--- src/rtl/float_types_pkg.sv ---
// Shared floating-point operand type plus the requester-id and tag-entry types
// used by the FPU issue arbiter and its tag pipe.
package float_types_pkg;

    typedef struct packed {
        logic        sign;
        logic [7:0]  exponent;
        logic [22:0] mantissa;
    } float_point_num;

    typedef logic req_id_t;

    typedef struct packed {
        logic    valid;
        req_id_t id;
    } tag_entry_t;

endpackage

--- src/rtl/fpu_tag_pipe.sv ---
// Fixed-depth shift register of {valid, id} tags that tracks operations through
// the pipelined FPU; the head lines up with the FPU result strobe.
module fpu_tag_pipe
    import float_types_pkg::*;
#(
    parameter int unsigned LATENCY = 4
) (
    input  logic       clk_i,
    input  logic       rst_ni,
    input  tag_entry_t entry_i,
    output tag_entry_t head_o
);

    tag_entry_t stage_q [LATENCY];

    // Shifts every cycle: the FPU never stalls, so the tag must too.
    always_ff @(posedge clk_i or negedge rst_ni) begin
        if (!rst_ni) begin
            for (int i = 0; i < LATENCY; i++) begin
                stage_q[i] <= '0;
            end
        end else begin
            stage_q[0] <= entry_i;
            for (int i = 1; i < LATENCY; i++) begin
                stage_q[i] <= stage_q[i-1];
            end
        end
    end

    assign head_o = stage_q[LATENCY-1];

endmodule

--- src/rtl/fpu_issue_arbiter.sv ---
// Two-requester round-robin issue arbiter in front of a fixed-latency pipelined FPU.
// Define FPU_ISSUE_ARB_PERF_EN to add saturating per-requester grant counters.
module fpu_issue_arbiter
    import float_types_pkg::*;
#(
    parameter int unsigned LATENCY = 4,
    parameter int unsigned MAX_OUT = 4
) (
    input  logic                 clk_i,
    input  logic                 rst_ni,
    input  logic [1:0]           req_valid_i,
    output logic [1:0]           req_ready_o,
    input  float_point_num [1:0] req_a_i,
    input  float_point_num [1:0] req_b_i,
    output logic                 fpu_valid_o,
    output float_point_num       fpu_a_o,
    output float_point_num       fpu_b_o,
    input  logic                 fpu_valid_i,
    input  float_point_num       fpu_res_i,
    output logic [1:0]           rsp_valid_o,
    output float_point_num       rsp_res_o,
    output logic                 busy_o,
    output logic                 err_o
`ifdef FPU_ISSUE_ARB_PERF_EN
    ,
    output logic [1:0][15:0]     perf_grant_o
`endif
);

    localparam logic [3:0] CNT_LIMIT = 4'(MAX_OUT);

    logic [1:0][3:0] out_cnt;
    req_id_t         rr_ptr;
    req_id_t         grant_id;
    req_id_t         issue_id;
    logic [1:0]      eligible;
    logic            handshake;
    logic            rsp_ok;
    tag_entry_t      head;

    always_comb begin
        for (int i = 0; i < 2; i++) begin
            eligible[i] = req_valid_i[i] && (out_cnt[i] < CNT_LIMIT);
        end
    end

    always_comb begin
        grant_id    = rr_ptr;
        req_ready_o = '0;
        case (eligible)
            2'b01:   grant_id = 1'b0;
            2'b10:   grant_id = 1'b1;
            default: grant_id = rr_ptr;
        endcase
        handshake = |eligible;
        if (handshake) begin
            req_ready_o[grant_id] = 1'b1;
        end
    end

    always_ff @(posedge clk_i or negedge rst_ni) begin
        if (!rst_ni) begin
            fpu_valid_o <= 1'b0;
            fpu_a_o     <= '0;
            fpu_b_o     <= '0;
            issue_id    <= '0;
            rr_ptr      <= '0;
        end else begin
            fpu_valid_o <= handshake;
            if (handshake) begin
                fpu_a_o  <= req_a_i[grant_id];
                fpu_b_o  <= req_b_i[grant_id];
                issue_id <= grant_id;
                rr_ptr   <= ~grant_id;
            end
        end
    end

    fpu_tag_pipe #(
        .LATENCY (LATENCY)
    ) u_tag_pipe (
        .clk_i   (clk_i),
        .rst_ni  (rst_ni),
        .entry_i ('{valid: fpu_valid_o, id: issue_id}),
        .head_o  (head)
    );

    assign rsp_ok = fpu_valid_i && head.valid;

    // A result without a tag, or a tag without a result, means the FPU and the
    // tag pipe have lost lockstep; nothing after that can be trusted.
    always_ff @(posedge clk_i or negedge rst_ni) begin
        if (!rst_ni) begin
            rsp_valid_o <= '0;
            rsp_res_o   <= '0;
            err_o       <= 1'b0;
        end else begin
            rsp_valid_o <= '0;
            if (rsp_ok) begin
                rsp_valid_o[head.id] <= 1'b1;
                rsp_res_o            <= fpu_res_i;
            end
            if (fpu_valid_i != head.valid) begin
                err_o <= 1'b1;
            end
        end
    end

    always_ff @(posedge clk_i or negedge rst_ni) begin
        if (!rst_ni) begin
            out_cnt <= '0;
        end else begin
            for (int i = 0; i < 2; i++) begin
                if (req_ready_o[i] && !rsp_valid_o[i] && out_cnt[i] != 4'hF) begin
                    out_cnt[i] <= out_cnt[i] + 4'd1;
                end else if (rsp_valid_o[i] && !req_ready_o[i] && out_cnt[i] != 4'h0) begin
                    out_cnt[i] <= out_cnt[i] - 4'd1;
                end
            end
        end
    end

    assign busy_o = (out_cnt[0] != 4'h0) || (out_cnt[1] != 4'h0);

`ifdef FPU_ISSUE_ARB_PERF_EN
    always_ff @(posedge clk_i or negedge rst_ni) begin
        if (!rst_ni) begin
            perf_grant_o <= '0;
        end else begin
            for (int i = 0; i < 2; i++) begin
                if (req_ready_o[i] && perf_grant_o[i] != 16'hFFFF) begin
                    perf_grant_o[i] <= perf_grant_o[i] + 16'd1;
                end
            end
        end
    end
`endif

endmodule
--- config.mk ---
export PLATFORM = asap7
export DESIGN_NAME = fpu_issue_arbiter
export DESIGN_NICKNAME = d
export VERILOG_FILES = /design/src/rtl/float_types_pkg.sv /design/src/rtl/fpu_tag_pipe.sv /design/src/rtl/fpu_issue_arbiter.sv
export SDC_FILE = /design/constraint.sdc
export NUM_CORES = 1
export LEC_CHECK = 0
export ABC_CLOCK_PERIOD_IN_PS = 560
export BUFFER_PORTS_ARGS = -buffer_cell BUFx4_ASAP7_75t_R
export CAP_MARGIN = 20
export CELL_PAD_IN_SITES_DETAIL_PLACEMENT = 1
export CELL_PAD_IN_SITES_GLOBAL_PLACEMENT = 1
export CORE_ASPECT_RATIO = 0.9
export CORE_MARGIN = 1
export CORE_UTILIZATION = 30
export CORNER = TC
export DETAILED_ROUTE_END_ITERATION = 8
export GPL_ROUTABILITY_DRIVEN = 0
export PLACE_DENSITY = 0.64
export SETUP_SLACK_MARGIN = 5.0
export SLEW_MARGIN = 20
export SYNTH_ARGS = -nofsm -noshare
export SYNTH_HDL_FRONTEND = slang
export SYNTH_SLANG_ARGS = --single-unit
--- constraint.sdc ---
# times in ps, capacitances in fF
create_clock -name clk_i -period 560 [get_ports clk_i]
set_clock_uncertainty 5 [all_clocks]
set_input_delay 84 -clock clk_i [delete_from_list [all_inputs] [get_ports clk_i]]
set_output_delay 84 -clock clk_i [all_outputs]
set_load 1 [all_outputs]
==> results_dict.tcl <==
set metrics [dict create \
    switching_power_uw 382 \
    final_nets 1054 \
    power_frac_seq_pct 37.1 \
    die-width_um 19.3 \
    max_freq_mhz 2340 \
    vias_per_cell 6.29 \
    track_usage_pct 7.96 \
    htree_levels 4 \
    syn2layout_area_growth_pct 46.6 \
    fill_cells 1668 \
    clk_pin_slew_ps 16 \
    wl_m2_um 806 \
    ant_nets 0 \
    hold_buffers 0 \
    routedWlPerCell_um 2.19 \
    yosysSeqAreaShare_pct 55.6 \
    synth-async-reset-ratio_pct 100 \
    fin_crit_ps 428 \
    cts_setup_buffers 0 \
    cts_resized 0 \
    p_int_uw 850 \
    max_slew.worst_pin.slew_ps 168 \
    slew_headroom_pct 47.6 \
    maxSlewViolCount 0 \
    m3_length_um 938 \
    root_buffer "BUFx4" \
    dp_hpwl_um 1640 \
    num_vias 6391 \
    worstSetupStartpointType "flop" \
    finalPower_uw 1230 \
    cts_sinks 118 \
    yosys.area_share.simple_pct 14.0 \
    synth-xor-area-share_pct 0.617 \
    port_buffers 267 \
    mostFrequentLayoutCells "BUFx4 (268), DFFASRHQNx1 (118), TIEHIx1 (118)" \
    switching_share_pct 31.0 \
    firstDrtPassIters 4 \
    crit_path_end_kind "output port" \
    core_um2 265 \
    tns_ps 0 \
    ys_seq_elements 118 \
    hp-class "in2async" \
    drv_cap 0 \
    p_comb_share_pct 40.5 \
    start_util_pct 30.3 \
    synth_comb_area_leader "compound AO/OA/AOI/OAI gates" \
    p_per_area_mw_per_mm2 10500 \
    diodes 0 \
    synth_cell_types 31 \
    cts_buffers 17 \
    totalWireLength_um 2230 \
    drtIter0Drc 237 \
    setup_viol 0 \
    hold_viol 0 \
    dp.cells 984 \
    cts_buffer_depth 2 \
    route.m4.wl_um 271 \
    synth_warnings 1 \
    drive_above_1_share_pct 36.4 \
    syn_avg_cell_area_um2 0.156 \
    p_leak_uw 0.0844 \
    die_y_um 17.5 \
    power_frac_clock_pct 22.4 \
    layout_commonest_cell "BUFx4" \
    grt_setup_unrepaired "no" \
    grt_overflow 0 \
    synth_ff_type "DFFASRHQNx1" \
    critPathKind "reg2out" \
    design.portCount 268 \
    grt_pass1_wl_um 3350 \
    synthAdderAreaFrac_pct 0 \
    clk_latency_ps 83 \
    final_cells 1016 \
    dieArea_um2 338 \
    critical_path_arrival_ps 339 \
    drc 0 \
    final.period_utilization_pct 76.4 \
    synth_compound_area_share_pct 18.2 \
    syn_inst 515 \
    cts_tree "built" \
    finish.utilization_pct 44.5 \
    grt_max_degree 65 \
    crit_fanout 35 \
    outcome "complete, no violations" \
    required_ps 471 \
    ir_drop_mv 2.01 \
    grt_pass1_vias 6282 \
    rows 57 \
    synth_area_um2 80.4 \
]
-- flip-flops by register name, indices dropped and copies added, names as in the netlist --
signal,flops
rsp_valid_o,2
out_cnt,8
u_tag_pipe.head_o,2
u_tag_pipe.stage_q,6
fpu_a_o,32
rsp_res_o,32
fpu_b_o,32
rr_ptr,1
issue_id,1
err_o,1
fpu_valid_o,1
-- cells in the mapped netlist (all sizes together), types with 3 or more instances --
| cell type | number | area [um^2] |
|---|---|---|
| DFFASRHQN | 118 | 44.7 |
| INV | 116 | 5.07 |
| NOR2 | 67 | 5.92 |
| AO221 | 64 | 9.33 |
| AND3 | 37 | 3.25 |
| BUF | 36 | 4.11 |
| AO21 | 35 | 3.06 |
| OA21 | 7 | 0.714 |
| AOI21 | 5 | 0.583 |
| AND4 | 4 | 0.423 |
| OA211 | 4 | 0.467 |
| OR3 | 4 | 0.350 |
| NAND2 | 3 | 0.262 |
| OR4 | 3 | 0.306 |
-- cell families (layout without fill, tap and decap cells) --
kind of cell              Yosys count  in the layout
buffers and inverters             152            422
DFF                               118            118
other                               1            118
and+or+nand+nor                   123            123
xor gates and xnor gates            3              3
AOI/OAI and AO/OA                 118            118
-- per-stage QoR --
step	area (um^2)	hold WS, ps	worst slack, ps
after global placement	113	41.6	203
after detailed placement	113	42.1	204
after global routing	118	8.30	114
final	118	8.82	132
after CTS	118	15.4	128
after floorplan	85.5	41.6	280
-- critical path, cell delays in order (launching register included) --
cell and delay [ps]:
DFFASRHQNx1 92, NAND3x2 45, NOR2x2 57, BUFx4 53
-- cell type report --
cell class	count	area, um^2	area share, %
sequential	118	44.7	37.9
timing repair buffer	274	28.0	23.8
multi-input combinational	244	26.4	22.4
tie	118	5.16	4.38
inverter	116	5.07	4.30
clock buffer	20	3.98	3.38
tap	114	3.32	2.82
clock inverter	12	1.12	0.952
-- per-layer routing --
metal,GRT usage [%],part of all wire (%)
M7,0,0
M6,0,0
M5,4.61,9.4
M4,4.54,12
M3,14.0,42
M2,16.7,36
-- worst paths after layout --
| path | start | to | slack [ps] | cells past startpoint |
|---|---|---|---|---|
| min in group clk_i | req_b_i[11] | fpu_b_o[11] | 26 | 2 |
| setup / recovery | out_cnt[6] | req_ready_o[1] | 132 | 3 |
| hold / removal | rst_ni | fpu_b_o[13] | 9 | 1 |
| setup reg to reg | out_cnt[6] | out_cnt[0] | 199 | 5 |
| max in group asynchronous | rst_ni | out_cnt[3] | 400 | 2 |
| hold reg to reg | u_tag_pipe.stage_q[2] | u_tag_pipe.head_o[0] | 37 | 1 |
-- power groups by stage --
stage	logic [uW]	clock network [uW]	registers [uW]
after floorplan	286	0	450
after global placement	503	0	462
after detailed placement	505	0	462
after CTS	507	281	458
after global routing	528	289	464
final	499	276	457
Note: power is estimated with default switching activity, not from simulation.
